==> src/rtl/echo_indication_arbiter_pkg.sv <==
// Shared types and helpers for the EchoIndication arbiter slice.
package echo_arb_pkg;

    typedef enum logic {
        MSG_HEARD  = 1'b0,
        MSG_HEARD2 = 1'b1
    } msg_kind_t;

    localparam int unsigned PAYLOAD_W = 32;

    typedef struct packed {
        msg_kind_t            kind;
        logic [PAYLOAD_W-1:0] data;
    } echo_msg_t;

    function automatic logic [PAYLOAD_W-1:0] pack_heard2(input logic [15:0] a, input logic [15:0] b);
        return {a, b};
    endfunction

    function automatic logic [15:0] heard2_a(input logic [PAYLOAD_W-1:0] d);
        return d[31:16];
    endfunction

    function automatic logic [15:0] heard2_b(input logic [PAYLOAD_W-1:0] d);
        return d[15:0];
    endfunction

endpackage

==> src/rtl/echo_indication_arbiter_if.sv <==
// Requester-side and indication-side signals of the echo indication arbiter.
interface echo_indication_arbiter_if
    import echo_arb_pkg::*;
#(
    parameter int unsigned NREQ = 4,
    parameter int unsigned IDW  = $clog2(NREQ)
) ();
    logic [NREQ-1:0]           req_ENA;
    logic [NREQ-1:0]           req_RDY;
    logic [NREQ-1:0]           req_type;
    logic [PAYLOAD_W*NREQ-1:0] req_data;
    logic                      heard__ENA;
    logic                      heard__RDY;
    logic [31:0]               heard__v;
    logic                      heard2__ENA;
    logic                      heard2__RDY;
    logic [15:0]               heard2__a;
    logic [15:0]               heard2__b;
    logic [IDW-1:0]            grant_id;
    logic                      stall_clr;
    logic [15:0]               stall_cnt;

    // Arbiter side
    modport slave (
        input  req_ENA, req_type, req_data, heard__RDY, heard2__RDY, stall_clr,
        output req_RDY, heard__ENA, heard__v, heard2__ENA, heard2__a, heard2__b,
               grant_id, stall_cnt
    );

    // Environment side (requesters + host indication port)
    modport master (
        output req_ENA, req_type, req_data, heard__RDY, heard2__RDY, stall_clr,
        input  req_RDY, heard__ENA, heard__v, heard2__ENA, heard2__a, heard2__b,
               grant_id, stall_cnt
    );

endinterface

==> src/rtl/echo_indication_arbiter_rr_pick.sv <==
// Combinational round-robin picker: first set elig bit scanning from ptr upward, wrapping.
module echo_rr_pick #(
    parameter int unsigned NREQ = 4,
    parameter int unsigned IDW  = $clog2(NREQ)
) (
    input  logic [NREQ-1:0] elig,
    input  logic [IDW-1:0]  ptr,
    output logic            found,
    output logic [IDW-1:0]  winner
);

    // Scan ptr, ptr+1, ... mod NREQ and keep the first eligible index
    always_comb begin
        int unsigned idx;
        idx    = 0;
        found  = 1'b0;
        winner = '0;
        for (int unsigned k = 0; k < NREQ; k++) begin
            idx = (int'(ptr) + k) % NREQ;
            if (!found && elig[idx]) begin
                found  = 1'b1;
                winner = IDW'(idx);
            end
        end
    end

endmodule

==> src/rtl/echo_indication_arbiter.sv <==
// Shares one EchoIndication channel (heard / heard2) between NREQ echo engines,
// each with a one-entry holding buffer, issuing one message per cycle round-robin.
module echo_indication_arbiter
    import echo_arb_pkg::*;
#(
    parameter int unsigned NREQ = 4,
    parameter int unsigned IDW  = $clog2(NREQ)
) (
    input  logic                    CLK,
    input  logic                    nRST,
    echo_indication_arbiter_if.slave bus
);

    logic [NREQ-1:0] valid;
    echo_msg_t       msg_q [NREQ];
    logic [IDW-1:0]  ptr;
    logic [15:0]     stall_q;

    logic [NREQ-1:0] elig;
    logic            found;
    logic            issue;
    logic [IDW-1:0]  winner;
    echo_msg_t       win_msg;
    logic            hena;
    logic            h2ena;

    // An entry is eligible when buffered and its own indication method is ready
    always_comb begin
        elig = '0;
        for (int unsigned i = 0; i < NREQ; i++) begin
            elig[i] = valid[i] &&
                      ((msg_q[i].kind == MSG_HEARD2) ? bus.heard2__RDY : bus.heard__RDY);
        end
    end

    echo_rr_pick #(
        .NREQ (NREQ),
        .IDW  (IDW)
    ) u_pick (
        .elig   (elig),
        .ptr    (ptr),
        .found  (found),
        .winner (winner)
    );

    // Drive the indication port from the winning buffer; nothing is issued while in reset
    always_comb begin
        issue       = found && nRST;
        win_msg     = msg_q[winner];
        hena        = issue && (win_msg.kind == MSG_HEARD);
        h2ena       = issue && (win_msg.kind == MSG_HEARD2);
        bus.heard__ENA  = hena;
        bus.heard2__ENA = h2ena;
        bus.heard__v    = hena  ? win_msg.data : '0;
        bus.heard2__a   = h2ena ? heard2_a(win_msg.data) : '0;
        bus.heard2__b   = h2ena ? heard2_b(win_msg.data) : '0;
        bus.grant_id    = issue ? winner : '0;
        bus.req_RDY     = ~valid;
        bus.stall_cnt   = stall_q;
    end

    // Holding buffers: fill when empty, drain on issue (never both in one cycle)
    always_ff @(posedge CLK) begin
        if (!nRST) begin
            valid <= '0;
            for (int unsigned i = 0; i < NREQ; i++) begin
                msg_q[i] <= '0;
            end
        end else begin
            for (int unsigned i = 0; i < NREQ; i++) begin
                if (issue && (winner == IDW'(i))) begin
                    valid[i] <= 1'b0;
                end else if (bus.req_ENA[i] && !valid[i]) begin
                    valid[i]      <= 1'b1;
                    msg_q[i].kind <= msg_kind_t'(bus.req_type[i]);
                    msg_q[i].data <= bus.req_data[PAYLOAD_W*i +: PAYLOAD_W];
                end
            end
        end
    end

    // Round-robin pointer moves just past the last winner
    always_ff @(posedge CLK) begin
        if (!nRST) begin
            ptr <= '0;
        end else if (issue) begin
            ptr <= (int'(winner) == NREQ - 1) ? '0 : winner + IDW'(1);
        end
    end

    // Saturating count of cycles with something buffered but nothing issued
    always_ff @(posedge CLK) begin
        if (!nRST) begin
            stall_q <= '0;
        end else if (bus.stall_clr) begin
            stall_q <= '0;
        end else if ((|valid) && !issue && (stall_q != 16'hFFFF)) begin
            stall_q <= stall_q + 16'd1;
        end
    end

endmodule

==> src/flat_wrapper.sv <==
// flat-port wrapper written by rule: the top's interface ports become plain ports
module echo_indication_arbiter_flat import echo_arb_pkg::*;
#(
    parameter int unsigned NREQ = 4,
    parameter int unsigned IDW  = $clog2(NREQ)
)
  (CLK, nRST, bus_req_ENA, bus_req_type, bus_req_data, bus_heard__RDY, bus_heard2__RDY, bus_stall_clr, bus_req_RDY, bus_heard__ENA, bus_heard__v, bus_heard2__ENA, bus_heard2__a, bus_heard2__b, bus_grant_id, bus_stall_cnt);
  echo_indication_arbiter_if #(.NREQ(NREQ), .IDW(IDW)) bus_i ();
  input  logic CLK;
  input  logic nRST;
  input wire logic [$bits(bus_i.req_ENA)-1:0] bus_req_ENA;
  input wire logic [$bits(bus_i.req_type)-1:0] bus_req_type;
  input wire logic [$bits(bus_i.req_data)-1:0] bus_req_data;
  input wire logic [$bits(bus_i.heard__RDY)-1:0] bus_heard__RDY;
  input wire logic [$bits(bus_i.heard2__RDY)-1:0] bus_heard2__RDY;
  input wire logic [$bits(bus_i.stall_clr)-1:0] bus_stall_clr;
  output wire logic [$bits(bus_i.req_RDY)-1:0] bus_req_RDY;
  output wire logic [$bits(bus_i.heard__ENA)-1:0] bus_heard__ENA;
  output wire logic [$bits(bus_i.heard__v)-1:0] bus_heard__v;
  output wire logic [$bits(bus_i.heard2__ENA)-1:0] bus_heard2__ENA;
  output wire logic [$bits(bus_i.heard2__a)-1:0] bus_heard2__a;
  output wire logic [$bits(bus_i.heard2__b)-1:0] bus_heard2__b;
  output wire logic [$bits(bus_i.grant_id)-1:0] bus_grant_id;
  output wire logic [$bits(bus_i.stall_cnt)-1:0] bus_stall_cnt;
  assign bus_i.req_ENA = bus_req_ENA;
  assign bus_i.req_type = bus_req_type;
  assign bus_i.req_data = bus_req_data;
  assign bus_i.heard__RDY = bus_heard__RDY;
  assign bus_i.heard2__RDY = bus_heard2__RDY;
  assign bus_i.stall_clr = bus_stall_clr;
  assign bus_req_RDY = bus_i.req_RDY;
  assign bus_heard__ENA = bus_i.heard__ENA;
  assign bus_heard__v = bus_i.heard__v;
  assign bus_heard2__ENA = bus_i.heard2__ENA;
  assign bus_heard2__a = bus_i.heard2__a;
  assign bus_heard2__b = bus_i.heard2__b;
  assign bus_grant_id = bus_i.grant_id;
  assign bus_stall_cnt = bus_i.stall_cnt;
  echo_indication_arbiter #(.NREQ(NREQ), .IDW(IDW)) u_core (.CLK(CLK), .nRST(nRST), .bus(bus_i));
endmodule
==> config.mk <==
export PLATFORM = asap7
export DESIGN_NAME = echo_indication_arbiter_flat
export DESIGN_NICKNAME = d
export VERILOG_FILES = /design/src/rtl/echo_indication_arbiter_pkg.sv /design/src/rtl/echo_indication_arbiter_if.sv /design/src/rtl/echo_indication_arbiter_rr_pick.sv /design/src/rtl/echo_indication_arbiter.sv /design/src/flat_wrapper.sv
export SDC_FILE = /design/constraint.sdc
export NUM_CORES = 1
export LEC_CHECK = 0
export BUFFER_PORTS_ARGS = -buffer_cell BUFx2_ASAP7_75t_R
export CAP_MARGIN = 20
export CORE_UTILIZATION = 45
export CORNER = BC
export DETAILED_ROUTE_END_ITERATION = 8
export MAX_ROUTING_LAYER = M5
export PLACE_DENSITY = 0.71
export SETUP_SLACK_MARGIN = 40.0
export SYNTH_ARGS = -nofsm -noshare
export SYNTH_HDL_FRONTEND = slang
export SYNTH_SLANG_ARGS = --single-unit
==> constraint.sdc <==
# times in ps, capacitances in fF
create_clock -name CLK -period 370 [get_ports CLK]
set_input_delay 74 -clock CLK [delete_from_list [all_inputs] [get_ports CLK]]
set_output_delay 74 -clock CLK [all_outputs]
set_load 5 [all_outputs]
# After elaboration in Yosys (flattened, before gate mapping)
# Memory sizes are Yosys's and may differ from the RTL's.
# Index checks and enable logic that the tools add are counted.
[totals]
ram_bits = 132
latch_bits = 0
elab_cells = 116
memories = 1
register_bits = 22
output_inout_bits = 88
rom_bits = 0
input_bits = 141
[memory_table]
columns = ["name", "words", "width", "read_ports", "rd_clocked_by_memory_dff", "wr", "line", "rtl"]
rows = [
  ["u_core.msg_q", 4, 33, 5, 0, 4, "echo_indication_arbiter.sv:15", "echo_msg_t msg_q [NREQ];"],
]
[classes]
order_cmp = 4
shift = 0
eq_ne = 4
mux = 50
mul = 0
n_addsub = 5
bitwise_logic = 11
n_reduce_logical = 35
div_mod_pow = 0
[op_table]
columns = ["operator", "count"]
rows = [
  ["32-bit 2-to-1 mux", 5],
  ["1-bit 2-to-1 mux", 33],
  ["16-bit 2-to-1 mux", 2],
  ["1-bit logical AND", 20],
  ["16-bit by 1-bit adder with 16-bit output (second input constant)", 1],
  ["16-bit != test (second input constant)", 1],
  ["2-bit by 3-bit less-than comparator with 1-bit output (second input constant)", 4],
  ["2-bit 2-to-1 mux", 6],
  ["2-bit OR reduction", 5],
  ["1-bit binary-select mux with 2-bit select", 4],
  ["1-bit logical NOT", 8],
  ["1-bit OR", 8],
  ["2-bit by 1-bit adder with 2-bit output (second input constant)", 2],
  ["2-bit adder (second input constant)", 2],
  ["2-bit equality test (second input constant)", 2],
  ["4-bit NOT", 1],
  ["4-bit OR reduction", 1],
  ["2-bit by 1-bit equality test with 1-bit output (second input constant)", 1],
  ["2-bit logical NOT", 1],
  ["1-bit NOT", 2],
]

# Logic depth before layout (Yosys ltp)
# Gate-level depths: netlist of run 1.
# An unclocked memory read counts as a cell.
[depth]
ltp_word = 21
mapped_depth = 10
depth_no_buf = 7

# By module
# Synthesis of run 1 repeated with hierarchy kept, for this count alone.
[hier_totals]
hier_cells = 995
area_unflattened_um2 = 113.126
[modules_own_cells]
columns = ["mod", "area_each_um2", "cells_per_inst", "seq_area_each_um2", "n_inst"]
rows = [
  ["echo_indication_arbiter", 111.727, 980, 44.906, 1],
  ["echo_rr_pick", 1.400, 15, 0.000, 1],
]

# Worst setup path after synthesis of run 1
# No wires, ideal clock.
[synth_timing]
kind = "in2out"
startpoint = "input port bus_heard__RDY"
endpoint = "output port bus_heard__v[11]"
stages = 10
path_buffers = 3
t_arrival_ps = 276.8
required_ps = 296.0
path_slack_ps = 19.2
cell_sequence = "AND2x4 -> AO21x1 -> OA211x2 -> OR4x1 -> BUFx3 -> NAND2x2 -> BUFx6f -> OAI21x1 -> BUFx2 -> AO32x1"
[synth_via]
elab_chain_cells = 18
word_cells_on_any_way = 35
cone_classes = "mux (21); bitwise (1); reduce/logical (12); memory (1)"
[synth_rtl]
columns = ["item", "line", "rtl"]
rows = [
  ["from (decl)", "flat_wrapper.sv:14", "input wire logic [$bits(bus_i.heard__RDY)-1:0] bus_heard__RDY;"],
  ["1-bit 2-to-1 mux", "echo_indication_arbiter.sv:32", "((msg_q[i].kind == MSG_HEARD2) ? bus.heard2__RDY : bus.heard__RDY);"],
  ["1-bit logical AND", "echo_indication_arbiter.sv:31", "elig[i] = valid[i] &&"],
  ["1-bit binary-select mux with 2-bit select", "echo_indication_arbiter_rr_pick.sv:20", "if (!found && elig[idx]) begin"],
  ["1-bit 2-to-1 mux (implied by the code)", "echo_indication_arbiter_rr_pick.sv:20", ""],
  ["1-bit 2-to-1 mux", "echo_indication_arbiter_rr_pick.sv:20", ""],
  ["1-bit logical NOT", "echo_indication_arbiter_rr_pick.sv:20", ""],
  ["1-bit logical AND", "echo_indication_arbiter_rr_pick.sv:20", ""],
  ["1-bit 2-to-1 mux", "echo_indication_arbiter_rr_pick.sv:20", ""],
  ["[2 not listed]", "-", ""],
  ["1-bit 2-to-1 mux", "echo_indication_arbiter_rr_pick.sv:20", ""],
  ["1-bit logical NOT", "echo_indication_arbiter_rr_pick.sv:20", ""],
  ["1-bit logical AND", "echo_indication_arbiter_rr_pick.sv:20", ""],
  ["2-bit 2-to-1 mux", "echo_indication_arbiter_rr_pick.sv:20", ""],
  ["memory read 4 x 33 bit", "-", ""],
  ["1-bit NOT", "echo_indication_arbiter.sv:50", "hena = issue && (win_msg.kind == MSG_HEARD);"],
  ["1-bit logical AND", "echo_indication_arbiter.sv:50", ""],
  ["32-bit 2-to-1 mux (*)", "echo_indication_arbiter.sv:54", "bus.heard__v = hena ? win_msg.data : '0;"],
  ["to (decl)", "flat_wrapper.sv:19", "output wire logic [$bits(bus_i.heard__v)-1:0] bus_heard__v;"],
]
# Every way passes the cells marked *; elsewhere a longest branch is shown, timed or not. The select of a mux whose other input is x is not followed.

==> impl_table.tex, run 1 <==
\begin{tabular}{lr}
\hline
Metric & Value \\
\hline
\multicolumn{2}{l}{\textbf{Synthesis}} \\
\quad Number of standard cells after synthesis & around 830 \\
\quad Post-synth top area share & 0.414 \\
\quad Synthesized Nets & about 1,000 \\
\quad Main area contributors after synthesis & DFFHQNx1\_ASAP7\_75t\_R (41\%), AO22x1\_ASAP7\_75t\_R (16\%), OA21x2\_ASAP7\_75t\_R (7.1\%), AO32x1\_ASAP7\_75t\_R (6.9\%), INVx1\_ASAP7\_75t\_R (6.5\%) \\
\quad Async set-or-reset flop fraction in the synthesized netlist & 0 \\
\quad Post-synthesis cell type with the largest combined area & DFFHQNx1\_ASAP7\_75t\_R \\
\quad Avg Cell Area, Syn & approximately 0.13 um2 \\
\quad Number of storage elements in the synthesis netlist & 154 \\
\quad Count of synthesis-stage warnings from yosys & 1 \\
\quad Netlist area before placement & 108 um2 \\
\quad Sequential cell area fraction in the yosys report & 0.414 \\
\quad Count of cell types in the netlist & 40 \\
\quad Top FF cell, synth & DFFHQNx1\_ASAP7\_75t\_R \\
\multicolumn{2}{l}{\textbf{STA}} \\
\quad Unrepaired setup endpoints after global routing & yes \\
\quad Final TNS setup & -2793 ps \\
\quad Max-slew violation count & 0 \\
\quad Post-route fraction of the period consumed by the critical path & 1.13 \\
\quad Highest achievable clock rate & $\sim$2400 MHz \\
\quad Final hold slack & slightly above 20 ps \\
\quad Actual slew at the worst max-slew pin & around 160 ps \\
\quad Normalized max-slew margin & 0.516 \\
\quad Clock period minus worst slack & 417 ps \\
\quad Fin. Hold Viols & 0 \\
\quad Final Setup Violations & 67 \\
\quad Setup slack after layout & -47.1 ps \\
\quad Fin Clk Skew & approximately 3.5 ps \\
\multicolumn{2}{l}{\textbf{Global route}} \\
\quad Grt M2 use & 0.296 \\
\quad M3 layer usage reported by global route & 0.210 \\
\quad Remaining global-route overflow & 0 \\
\quad Wire length of the first global-routing pass & $\sim$4.5 mm \\
\quad Vias in the first global route & $\sim$8,400 \\
\quad Pin count of the biggest net entering global routing & 48 \\
\quad Most Used Layer, Global Route & M2 \\
\quad M4 global-route usage & 0.0346 \\
\quad Gr usage total & 0.154 \\
\multicolumn{2}{l}{\textbf{Floorplanning}} \\
\quad Cell row count & 57 \\
\quad Chip height & between 15 and 20 um \\
\quad Core Region & between 200 and 250 um2 \\
\quad Die area & 307 um2 \\
\quad I/O pin count & between 200 and 250 \\
\quad Starting density of the core & 0.455 \\
\quad Horiz. Die Dim & $\sim$18 um \\
\multicolumn{2}{l}{\textbf{Setup path}} \\
\quad Arrival @ worst endpoint & about 340 ps \\
\quad Highest-delay cell along the critical path & DFFHQNx1\_ASAP7\_75t\_R \\
\quad Reg2Reg Setup Slack & roughly 96 ps \\
\quad Most frequent cell on the critical path & BUFx6f\_ASAP7\_75t\_R \\
\quad Top fanout value on the critical path & 17 \\
\quad Largest stage delay, worst path & between 40 and 50 ps \\
\quad Category of the worst setup path launch point & flop \\
\quad Critical path class & flop to primary output \\
\quad R2r startpoint & u\_core.bus.stall\_cnt[3] \\
\quad End of the worst register-to-register path & u\_core.bus.stall\_cnt[6] \\
\quad Endpoint type of the worst setup path & primary output \\
\quad Critical path cell sequence & AND2x4, AO21x1, OA211x2, OR4x2, BUFx6f, BUFx3, AND3x1, OA21x2, BUFx6f, AO32x2, BUFx6f \\
\quad Required arrival time at the worst endpoint & roughly 300 ps \\
\quad Logic depth of the worst register-to-register path & 7 \\
\multicolumn{2}{l}{\textbf{Pwr}} \\
\quad Sw Share & 0.303 \\
\quad Fraction of power consumed by the clock network & 0.329 \\
\quad Worst IR Drop VDD & approximately 5 mV \\
\quad Leak & about 96 nW \\
\quad Flop pwr share & 0.353 \\
\quad Int Pwr & 1.39 mW \\
\quad Pwr Density & around 14,000 mW/mm2 \\
\quad Switching component of the power & a little over 0.6 mW \\
\quad Relative contribution of combinational cells to total power & 0.318 \\
\multicolumn{2}{l}{\textbf{Hold path}} \\
\quad Origin of the worst min-delay path & bus\_req\_data[14] \\
\quad Capture endpoint of the worst hold path & u\_core.msg\_q[0][14] \\
\quad Path category of the worst min-delay check & input port to flop \\
\quad Hold depth & 2 \\
\multicolumn{2}{l}{\textbf{Placed design}} \\
\quad Post-DP HPWL & about 2.2 mm \\
\quad Number of buffers added on ports & about 230 \\
\quad Routability Congestion & 0.650 \\
\multicolumn{2}{l}{\textbf{Routing}} \\
\quad First DRT Iteration DRCs & about 250 \\
\quad Iteration count of the initial detailed-routing pass & 4 \\
\quad Vias & 9,169 \\
\quad DRC violation count after routing & 0 \\
\quad Via density per instance & roughly 7.7 \\
\quad Detail-routed net length per standard cell & $\sim$2.6 um \\
\quad Antenna Nets Post-Route & 0 \\
\quad Final wirelength & between 3 and 4 mm \\
\multicolumn{2}{l}{\textbf{Status}} \\
\quad Violations in the final reports & negative setup slack \\
\quad Status & finished, violations left \\
\multicolumn{2}{l}{\textbf{Clock network}} \\
\quad Source-to-sink clock delay at the later pin of the worst-skew pair & roughly 62 ps \\
\quad Register clock-pin slew on the reported worst setup and hold paths & roughly 14 ps \\
\quad TritonCTS clock tree & done \\
\quad Buffer depth of the longest clock path & 2 \\
\quad H-tree levels & 4 \\
\quad Clock root cell & BUFx4\_ASAP7\_75t\_R \\
\quad Number of clock sinks & between 150 and 200 \\
\quad Number of CTS-inserted buffers & 17 \\
\multicolumn{2}{l}{\textbf{Cells and area}} \\
\quad Most common cell after layout, fill and taps aside & BUFx2\_ASAP7\_75t\_R \\
\quad \# nets final & 1,209 \\
\quad Fraction of final layout cells sized beyond drive strength 1 & 0.474 \\
\quad Count of antenna diodes in the layout & 0 \\
\quad Commonest cells after routing, fill and taps aside & BUFx2\_ASAP7\_75t\_R (165), INVx1\_ASAP7\_75t\_R (160), DFFHQNx1\_ASAP7\_75t\_R (154), AO22x1\_ASAP7\_75t\_R (132), OA21x2\_ASAP7\_75t\_R (75) \\
\quad Synth-to-layout area growth & 31.2\% \\
\multicolumn{2}{l}{\textbf{Flow run}} \\
\quad Number of max-capacitance violations reported & 0 \\
\hline
\end{tabular}
## worst max-delay path: cells and delay by family (launching register included)
kind | cells | cell delay (ps)
flip-flops | 1 | 47
AO/OA/AOI/OAI | 4 | 98
buffers and inverters | 4 | 63
AND/OR/NAND/NOR | 3 | 67
## cells in the mapped netlist, types with 2 or more instances
cell	number
INVx1_ASAP7_75t_R	161
AO32x1_ASAP7_75t_R	64
OAI21x1_ASAP7_75t_R	4
XNOR2x2_ASAP7_75t_R	4
AO31x2_ASAP7_75t_R	3
AND5x1_ASAP7_75t_R	2
OR3x1_ASAP7_75t_R	5
OA21x2_ASAP7_75t_R	75
OR4x1_ASAP7_75t_R	3
OR2x4_ASAP7_75t_R	2
AND3x1_ASAP7_75t_R	13
AOI221x1_ASAP7_75t_R	2
OA211x2_ASAP7_75t_R	9
AND3x2_ASAP7_75t_R	2
NAND2x1_ASAP7_75t_R	3
BUFx3_ASAP7_75t_R	11
AOI21x1_ASAP7_75t_R	8
BUFx6f_ASAP7_75t_R	3
OR4x2_ASAP7_75t_R	5
BUFx2_ASAP7_75t_R	57
AO22x1_ASAP7_75t_R	132
OR3x4_ASAP7_75t_R	4
OR2x2_ASAP7_75t_R	2
AND2x2_ASAP7_75t_R	10
DFFHQNx1_ASAP7_75t_R	154
AO21x1_ASAP7_75t_R	72
NOR2x1_ASAP7_75t_R	6
NOR3x1_ASAP7_75t_R	4
## per-stage QoR
stage,instances,power (mW),setup WS (ps),cell area [um2],util
6_report,1194,1.99,-47.1,142,0.597
5_1_grt,1194,2.03,-51.0,142,0.597
4_1_cts,1190,1.97,-40.0,140,0.586
3_5_place_dp,1140,1.28,-24.2,128,0.538
3_3_place_gp,1137,1.28,-22.8,128,0.536
2_1_floorplan,832,1.16,21.9,110,-
## power groups by stage
| stage | Combinational (mW) | Clock (mW) | Sequential (mW) |
|---|---|---|---|
| finish | 0.634 | 0.656 | 0.705 |
| global route | 0.652 | 0.675 | 0.706 |
| CTS | 0.610 | 0.658 | 0.705 |
| detailed placement | 0.557 | 0 | 0.724 |
| global placement | 0.556 | 0 | 0.724 |
| floorplan | 0.429 | 0 | 0.726 |
## registers in the layout (all words and copies together), names as in the netlist
name and cells:
u_core.bus.stall_cnt 16, u_core.ptr 2, u_core.msg_q 132, u_core.valid 4
## metal layers
| layer | vias up | part of all wire | routed length [um] |
|---|---|---|---|
| M1 | 3465 | - | - |
| M2 | 4850 | 0.41 | 1260 |
| M3 | 691 | 0.43 | 1320 |
| M4 | 163 | 0.11 | 327 |
| M5 | 0 | 0.059 | 181 |
| M6 | 0 | 0 | 0 |
| M7 | - | 0 | 0 |
## timing repair
| item | 4_1_cts | 5_1_grt |
|---|---|---|
| setup endpoints to repair | 68 | 68 |
| hold buffers | 0 | 0 |
| setup buffers | 10 | 4 |
| hold endpoints to repair | 0 | 0 |
| cloned | 9 | 0 |
| gates resized for setup | 124 | 73 |
| pin swaps | 4 | 17 |
## cell type report
class | instances | area (um2)
well taps | 114 | 3.32
repair buffers | 286 | 28.7
clock buffers | 22 | 4.78
clock inverters | 9 | 1.09
multi-input cells | 448 | 52.4
inverters | 161 | 7.06
flip-flops and latches | 154 | 44.9
fillers | 1213 | 96.2
## worst max path at each step
stage	from	end	depth (start not counted)
after floorplan	bus_heard__RDY	bus_heard2__a[0]	9
after global placement	bus_heard__RDY	bus_heard__v[20]	11
after detailed placement	bus_heard__RDY	bus_heard__v[11]	11
after CTS	u_core.msg_q[0][32]	bus_heard__v[28]	11
after global routing	u_core.msg_q[0][32]	bus_heard__v[17]	11
final	u_core.msg_q[0][32]	bus_heard__v[17]	11
## logic make-up after synthesis
logic type / after synthesis / share of synthesized area
xor gates and xnor gates: 4 / 0.00591
and+or+nand+nor: 68 / 0.0663
DFF: 154 / 0.414
AOI/OAI and AO/OA: 374 / 0.398
buffers and inverters: 232 / 0.116
(Power assumes the default switching activity.)
==> inputs of run 2 (changes only) <==
- RECOVER_POWER: default -> 25
- SETUP_SLACK_MARGIN: 40.0 -> 50.0
==> run 2 against run 1 <==
  * The flow still finishes with violations (negative setup slack)
  * Design area up 1.9%
  * Combinational power up 2%
  * Wire length is 0.94% higher
  * Clock-buffer cell count did not move
  * Register-to-register slack about the same
  * Hold slack lost 0.31 ps
  * Largest cell class unchanged
  * Highest routed layer unchanged
==> impl_table.tex, run 2 (synthesized netlist as in run 1, its figures left out) <==
\begin{tabular}{lr}
\hline
Metric & Value \\
\hline
\multicolumn{2}{l}{\textbf{Clock network}} \\
\quad Clock root cell & BUFx4\_ASAP7\_75t\_R \\
\quad Number of clock sinks & between 150 and 200 \\
\quad Source-to-sink clock delay at the later pin of the worst-skew pair & between 60 and 70 ps \\
\quad Register clock-pin slew on the reported worst setup and hold paths & around 16 ps \\
\quad Number of CTS-inserted buffers & 17 \\
\quad TritonCTS clock tree & done \\
\quad Buffer depth of the longest clock path & 2 \\
\quad H-tree levels & 4 \\
\multicolumn{2}{l}{\textbf{Floorplanning}} \\
\quad Starting density of the core & 0.455 \\
\quad Die area & roughly 300 um2 \\
\quad Chip height & around 18 um \\
\quad Horiz. Die Dim & 17.5 um \\
\quad I/O pin count & about 230 \\
\quad Core Region & roughly 240 um2 \\
\quad Cell row count & 57 \\
\multicolumn{2}{l}{\textbf{Routing}} \\
\quad Final wirelength & $\sim$3.1 mm \\
\quad Vias & just over 9,000 \\
\quad Iteration count of the initial detailed-routing pass & 4 \\
\quad Antenna Nets Post-Route & 0 \\
\quad Via density per instance & a little under 8 \\
\quad M4 Routed Length & about 320 um \\
\quad DRC violation count after routing & 0 \\
\quad First DRT Iteration DRCs & $\sim$230 \\
\quad Detail-routed net length per standard cell & 2.59 um \\
\quad Wire length on M3 & between 1 and 1.5 mm \\
\quad DRT M2 WL & $\sim$1.3 mm \\
\multicolumn{2}{l}{\textbf{STA}} \\
\quad Post-route fraction of the period consumed by the critical path & 1.13 \\
\quad Highest achievable clock rate & 2390 MHz \\
\quad Actual slew at the worst max-slew pin & around 160 ps \\
\quad Unrepaired setup endpoints after global routing & yes \\
\quad Normalized max-slew margin & 0.515 \\
\quad Fin. Hold Viols & 0 \\
\quad Setup slack after layout & -48.4 ps \\
\quad Fin Clk Skew & 4.53 ps \\
\quad Final Setup Violations & 68 \\
\quad Clock period minus worst slack & approximately 420 ps \\
\quad Max-slew violation count & 0 \\
\multicolumn{2}{l}{\textbf{Setup path}} \\
\quad Largest stage delay, worst path & 47 ps \\
\quad Top fanout value on the critical path & 18 \\
\quad Family of cells with the greatest summed delay on the critical path & compound AO/OA/AOI/OAI gates \\
\quad Endpoint type of the worst setup path & primary output \\
\quad Combined buffer and inverter count along the critical path & 4 \\
\quad Category of the worst setup path launch point & flop \\
\quad Highest-delay cell along the critical path & DFFHQNx1\_ASAP7\_75t\_R \\
\quad Critical path class & flop to primary output \\
\quad Cell count along the critical path & 11 \\
\quad Logic depth of the worst register-to-register path & 12 \\
\quad Arrival @ worst endpoint & approximately 340 ps \\
\quad Critical path cell sequence & AND2x4, AO21x1, OA211x2, OR4x2, BUFx6f, BUFx3, NAND2x2, BUFx12f, OA21x2, AO32x2, BUFx4f \\
\quad Required arrival time at the worst endpoint & 296 ps \\
\multicolumn{2}{l}{\textbf{Placed design}} \\
\quad Post-DP HPWL & $\sim$2.2 mm \\
\quad Routability Congestion & approximately 0.65 \\
\quad Placed cell count & between 1,000 and 1,500 \\
\quad Number of buffers added on ports & $\sim$230 \\
\multicolumn{2}{l}{\textbf{Pwr}} \\
\quad Worst IR Drop VDD & 5.37 mV \\
\quad Pwr Density & approximately 14,000 mW/mm2 \\
\quad Leak & between 90 and 100 nW \\
\multicolumn{2}{l}{\textbf{Cells and area}} \\
\quad Most common cell after layout, fill and taps aside & BUFx2\_ASAP7\_75t\_R \\
\quad Multi-input gate area in the final layout & roughly 52 um2 \\
\quad Count of antenna diodes in the layout & 0 \\
\quad \# nets final & between 1,000 and 1,500 \\
\quad Commonest cells after routing, fill and taps aside & BUFx2\_ASAP7\_75t\_R (168), INVx1\_ASAP7\_75t\_R (159), DFFHQNx1\_ASAP7\_75t\_R (154), AO22x1\_ASAP7\_75t\_R (132), OA21x2\_ASAP7\_75t\_R (75) \\
\quad Fill cell instance count of the final layout & around 1,200 \\
\quad Most flops, register & u\_core.msg\_q \\
\quad Max FFs per register & about 130 \\
\quad Utilization after layout & 0.608 \\
\quad Count of placed standard cells in the final layout, fillers left out & 1,206 \\
\quad Synth-to-layout area growth & 33.7\% \\
\quad FF/Latch Area & between 40 and 50 um2 \\
\quad Fraction of final layout cells sized beyond drive strength 1 & 0.482 \\
\multicolumn{2}{l}{\textbf{Flow run}} \\
\quad Number of max-capacitance violations reported & 0 \\
\multicolumn{2}{l}{\textbf{Hold path}} \\
\quad Path category of the worst min-delay check & input port to flop \\
\quad Hold depth & 2 \\
\multicolumn{2}{l}{\textbf{Status}} \\
\quad Violations in the final reports & negative setup slack \\
\quad Status & finished, violations left \\
\multicolumn{2}{l}{\textbf{Global route}} \\
\quad Remaining global-route overflow & 0 \\
\quad Wire length of the first global-routing pass & 4.56 mm \\
\quad Vias in the first global route & between 8,000 and 9,000 \\
\quad Pin count of the biggest net entering global routing & 48 \\
\quad Gr usage total & 0.156 \\
\hline
\end{tabular}
[run 2: cell count changes in the layout (fill, tap and decap cells not counted), moves of 2 or more]
cell / delta
BUFx4f_ASAP7_75t_R: +26
BUFx12_ASAP7_75t_R: -2
CKINVDCx5p33_ASAP7_75t_R: +2
BUFx3_ASAP7_75t_R: -16
BUFx24_ASAP7_75t_R: +2
BUFx2_ASAP7_75t_R: +3
[run 2: cell type report]
cell class / count / share of cell area
multi-input cells: 447 / 0.361
clock inverters: 10 / 0.0115
inverters: 161 / 0.0488
well taps: 114 / 0.0229
repair buffers: 298 / 0.210
flip-flops and latches: 154 / 0.310
clock buffers: 22 / 0.0358
[run 2: routing by layer]
metal / global-route usage / part of all wire / vias to the layer above
M1: - / - / 3485
M2: 0.292 / 0.40 / 4951
M3: 0.210 / 0.43 / 702
M4: 0.0391 / 0.10 / 185
M5: 0.0513 / 0.066 / 0
M6: - / 0 / 0
M7: - / 0 / -
[run 2: what timing repair did]
action	in CTS	in global routing
gates resized for setup	193	35
setup endpoints to repair	68	68
pin swaps	24	13
hold buffers	0	0
endpoints found under the hold margin	0	0
gates cloned	8	2
setup buffers	21	2
[run 2: worst register-to-register path, stage delays in order, from the launching register on]
cell	delay, ps
DFFHQNx1_ASAP7_75t_R	47
AND2x4_ASAP7_75t_R	20
AO21x1_ASAP7_75t_R	17
BUFx3_ASAP7_75t_R	14
AND3x1_ASAP7_75t_R	16
OR4x2_ASAP7_75t_R	37
BUFx6f_ASAP7_75t_R	18
NAND2x2_ASAP7_75t_R	16
BUFx3_ASAP7_75t_R	17
BUFx6f_ASAP7_75t_R	16
BUFx6f_ASAP7_75t_R	15
OR3x1_ASAP7_75t_R	12
OA211x2_ASAP7_75t_R	19
[run 2: power by group]
group | total [mW] | internal [mW] | leakage (nW) | switching (mW)
logic | 0.647 | 0.327 | 67.4 | 0.320
registers | 0.705 | 0.688 | 25.1 | 0.0173
clock network | 0.708 | 0.423 | 5.91 | 0.284
total | 2.06 | 1.44 | 98.4 | 0.622
[run 2: final timing paths]
check                                              from                      end  slack (ps)
worst min register to register  u_core.bus.stall_cnt[8]  u_core.bus.stall_cnt[8]          39
worst max register to register      u_core.msg_q[0][32]          u_core.valid[0]          96
worst min-delay path                   bus_req_data[88]      u_core.msg_q[2][24]          20
worst max-delay path                u_core.msg_q[0][32]         bus_heard__v[15]         -48
[run 2: metrics by stage]
stage | cell area (um2) | setup WS [ps] | setup TNS (ps) | power (mW) | hold slack [ps]
final | 145 | -48.4 | -3034 | 2.06 | 20.2
after global routing | 145 | -51.2 | -3294 | 2.10 | 17.5
after CTS | 144 | -42.3 | -2561 | 2.05 | 20.3
after detailed placement | 128 | -23.1 | -1232 | 1.28 | 39.1
after global placement | 128 | -22.7 | -1226 | 1.28 | 38.7
after floorplan | 110 | 21.9 | 0 | 1.16 | 37.2
==> inputs of run 3 (changes only) <==
- RECOVER_POWER: 25 -> default
==> run 3 against run 2 <==
  * Utilization grew 0.073 points
  * Setup slack about the same
  * Highest routed layer unchanged
  * Critical path type unchanged
  * Wire length barely moved
  * The flow still finishes with violations (negative setup slack)
==> impl_table.tex, run 3 (synthesized netlist as in run 1, its figures left out) <==
\begin{tabular}{lr}
\hline
Metric & Value \\
\hline
\multicolumn{2}{l}{\textbf{Status}} \\
\quad Status & finished, violations left \\
\quad Violations in the final reports & negative setup slack \\
\multicolumn{2}{l}{\textbf{Pwr}} \\
\quad Int Pwr & between 1 and 1.5 mW \\
\quad Switching component of the power & 0.622 mW \\
\quad Flop pwr share & 0.342 \\
\quad Pwr Density & between 10,000 and 15,000 mW/mm2 \\
\quad Relative contribution of combinational cells to total power & 0.315 \\
\quad Fraction of power consumed by the clock network & 0.343 \\
\quad Sw Share & 0.302 \\
\quad Tot Pwr & a little over 2 mW \\
\quad Worst IR Drop VDD & around 5.4 mV \\
\quad Leak & between 90 and 100 nW \\
\multicolumn{2}{l}{\textbf{Setup path}} \\
\quad Reg2Reg Setup Slack & approximately 96 ps \\
\quad Critical path class & flop to primary output \\
\quad Logic depth of the worst register-to-register path & 12 \\
\quad R2r startpoint & u\_core.msg\_q[0][32] \\
\quad Endpoint type of the worst setup path & primary output \\
\quad Category of the worst setup path launch point & flop \\
\quad Critical path cell sequence & AND2x4, AO21x1, OA211x2, OR4x2, BUFx6f, BUFx3, NAND2x2, BUFx12f, OA21x2, AO32x2, BUFx4f \\
\quad Required arrival time at the worst endpoint & between 200 and 300 ps \\
\quad Top fanout value on the critical path & 18 \\
\quad Highest-delay cell along the critical path & DFFHQNx1\_ASAP7\_75t\_R \\
\quad Family of cells with the greatest summed delay on the critical path & compound AO/OA/AOI/OAI gates \\
\quad Arrival @ worst endpoint & $\sim$340 ps \\
\quad Combined buffer and inverter count along the critical path & 4 \\
\quad End of the worst register-to-register path & u\_core.valid[0] \\
\quad Largest stage delay, worst path & around 47 ps \\
\multicolumn{2}{l}{\textbf{Placed design}} \\
\quad Placed cell count & roughly 1,100 \\
\quad Routability Congestion & around 0.65 \\
\quad Post-DP HPWL & roughly 2.2 mm \\
\quad Post-Place Setup Slack & -23.1 ps \\
\quad Number of buffers added on ports & between 200 and 250 \\
\multicolumn{2}{l}{\textbf{STA}} \\
\quad Highest achievable clock rate & 2390 MHz \\
\quad Final TNS setup & -3035 ps \\
\quad Actual slew at the worst max-slew pin & between 150 and 200 ps \\
\quad Fin. Hold Viols & 0 \\
\quad Fin Clk Skew & between 4 and 5 ps \\
\quad Unrepaired setup endpoints after global routing & yes \\
\quad Max-slew violation count & 0 \\
\quad Clock period minus worst slack & approximately 420 ps \\
\quad Final Setup Violations & 68 \\
\quad Normalized max-slew margin & 0.515 \\
\quad Post-route fraction of the period consumed by the critical path & 1.13 \\
\quad Setup slack after layout & -48.5 ps \\
\multicolumn{2}{l}{\textbf{Clock network}} \\
\quad Number of clock sinks & about 150 \\
\quad Clock root cell & BUFx4\_ASAP7\_75t\_R \\
\quad TritonCTS clock tree & done \\
\quad Source-to-sink clock delay at the later pin of the worst-skew pair & between 60 and 70 ps \\
\quad Buffer depth of the longest clock path & 2 \\
\quad Hold Buf Count CTS & 0 \\
\quad H-tree levels & 4 \\
\quad Register clock-pin slew on the reported worst setup and hold paths & 16 ps \\
\quad Number of CTS-inserted buffers & 17 \\
\multicolumn{2}{l}{\textbf{Cells and area}} \\
\quad Most flops, register & u\_core.msg\_q \\
\quad Fraction of final layout cells sized beyond drive strength 1 & 0.482 \\
\quad Fill cell instance count of the final layout & between 1,000 and 1,500 \\
\quad Count of placed standard cells in the final layout, fillers left out & between 1,000 and 1,500 \\
\quad \# nets final & $\sim$1,200 \\
\quad Commonest cells after routing, fill and taps aside & BUFx2\_ASAP7\_75t\_R (164), INVx1\_ASAP7\_75t\_R (159), DFFHQNx1\_ASAP7\_75t\_R (154), AO22x1\_ASAP7\_75t\_R (132), OA21x2\_ASAP7\_75t\_R (75) \\
\quad Multi-input gate area in the final layout & around 52 um2 \\
\quad FF/Latch Area & about 45 um2 \\
\quad Count of antenna diodes in the layout & 0 \\
\quad Most common cell after layout, fill and taps aside & BUFx2\_ASAP7\_75t\_R \\
\quad Synth-to-layout area growth & 33.9\% \\
\quad Max FFs per register & 132 \\
\multicolumn{2}{l}{\textbf{Hold path}} \\
\quad Capture endpoint of the worst hold path & u\_core.msg\_q[2][24] \\
\quad Path category of the worst min-delay check & input port to flop \\
\quad Hold depth & 2 \\
\quad Origin of the worst min-delay path & bus\_req\_data[88] \\
\multicolumn{2}{l}{\textbf{Floorplanning}} \\
\quad Chip height & 17.5 um \\
\quad Horiz. Die Dim & between 15 and 20 um \\
\quad Cell row count & 57 \\
\quad Die area & between 300 and 400 um2 \\
\quad Core Region & 239 um2 \\
\quad Starting density of the core & 0.455 \\
\quad I/O pin count & 229 \\
\multicolumn{2}{l}{\textbf{Routing}} \\
\quad DRC violation count after routing & 0 \\
\quad Final wirelength & between 3 and 4 mm \\
\quad Iteration count of the initial detailed-routing pass & 4 \\
\quad Via density per instance & roughly 7.7 \\
\quad Antenna Nets Post-Route & 0 \\
\quad Vias & $\sim$9,300 \\
\quad Detail-routed net length per standard cell & $\sim$2.6 um \\
\quad First DRT Iteration DRCs & between 200 and 250 \\
\multicolumn{2}{l}{\textbf{Global route}} \\
\quad Gr usage total & 0.156 \\
\quad Remaining global-route overflow & 0 \\
\quad Vias in the first global route & 8,582 \\
\quad Pin count of the biggest net entering global routing & 48 \\
\quad Wire length of the first global-routing pass & between 4 and 5 mm \\
\multicolumn{2}{l}{\textbf{Flow run}} \\
\quad Number of max-capacitance violations reported & 0 \\
\hline
\end{tabular}
==> run 3: cell types whose count changed in the layout (fill, tap and decap cells not counted) <==
| cell | before | now |
|---|---|---|
| BUFx2_ASAP7_75t_R | 168 | 164 |
| BUFx10_ASAP7_75t_R | 18 | 19 |
| BUFx3_ASAP7_75t_R | 26 | 29 |
==> run 3: how the worst max path moves through the flow <==
stage                                  end  cells past startpoint  slack [ps]                 from
after floorplan           bus_heard2__a[0]                      9          22       bus_heard__RDY
after global placement     bus_heard__v[8]                     11         -23       bus_heard__RDY
after detailed placement  bus_heard__v[19]                     11         -23       bus_heard__RDY
after CTS                 bus_heard2__b[3]                     10         -42  u_core.msg_q[0][32]
after global routing      bus_heard2__a[4]                     10         -51  u_core.msg_q[0][32]
final                     bus_heard__v[15]                     11         -48  u_core.msg_q[0][32]
==> run 3: worst register-to-register path, stage delays in order (launching register included) <==
cell	delay [ps]
DFFHQNx1_ASAP7_75t_R	47
AND2x4_ASAP7_75t_R	20
AO21x1_ASAP7_75t_R	17
BUFx3_ASAP7_75t_R	14
AND3x1_ASAP7_75t_R	16
OR4x2_ASAP7_75t_R	37
BUFx6f_ASAP7_75t_R	18
NAND2x2_ASAP7_75t_R	16
BUFx3_ASAP7_75t_R	17
BUFx6f_ASAP7_75t_R	16
BUFx6f_ASAP7_75t_R	15
OR3x1_ASAP7_75t_R	12
OA211x2_ASAP7_75t_R	19
==> run 3: metal layers <==
metal / wire length, um / vias to the layer above / GRT usage
M1: - / 3485 / -
M2: 1260 / 4951 / 0.292
M3: 1330 / 702 / 0.210
M4: 324 / 183 / 0.0391
M5: 204 / 0 / 0.0513
M6: 0 / 0 / -
M7: 0 / - / -
==> run 3: cell type report <==
class,instances,share of cell area
timing repair buffer,298,0.211
multi-input combinational,447,0.361
sequential,154,0.309
inverter,161,0.0487
tap,114,0.0229
clock inverter,10,0.0114
clock buffer,22,0.0357
==> run 3: what timing repair did <==
action	4_1_cts	5_1_grt
pin swaps	24	13
setup buffers	21	2
gates cloned	8	2
setup endpoints to repair	68	68
gates resized for setup	193	35
==> run 3: metrics by stage <==
step | hold WS [ps] | utilization | area (um2)
4_1_cts | 20.3 | 0.603 | 144
3_3_place_gp | 38.7 | 0.536 | 128
5_1_grt | 17.5 | 0.609 | 145
3_5_place_dp | 39.1 | 0.539 | 128
6_report | 20.2 | 0.609 | 145
2_1_floorplan | 37.2 | - | 110
==> run 3: power by group through the flow <==
stage | clock network [mW] | registers (mW) | logic [mW]
CTS | 0.711 | 0.705 | 0.629
detailed placement | 0 | 0.724 | 0.559
floorplan | 0 | 0.726 | 0.429
global placement | 0 | 0.724 | 0.556
finish | 0.708 | 0.705 | 0.649
global route | 0.728 | 0.706 | 0.668
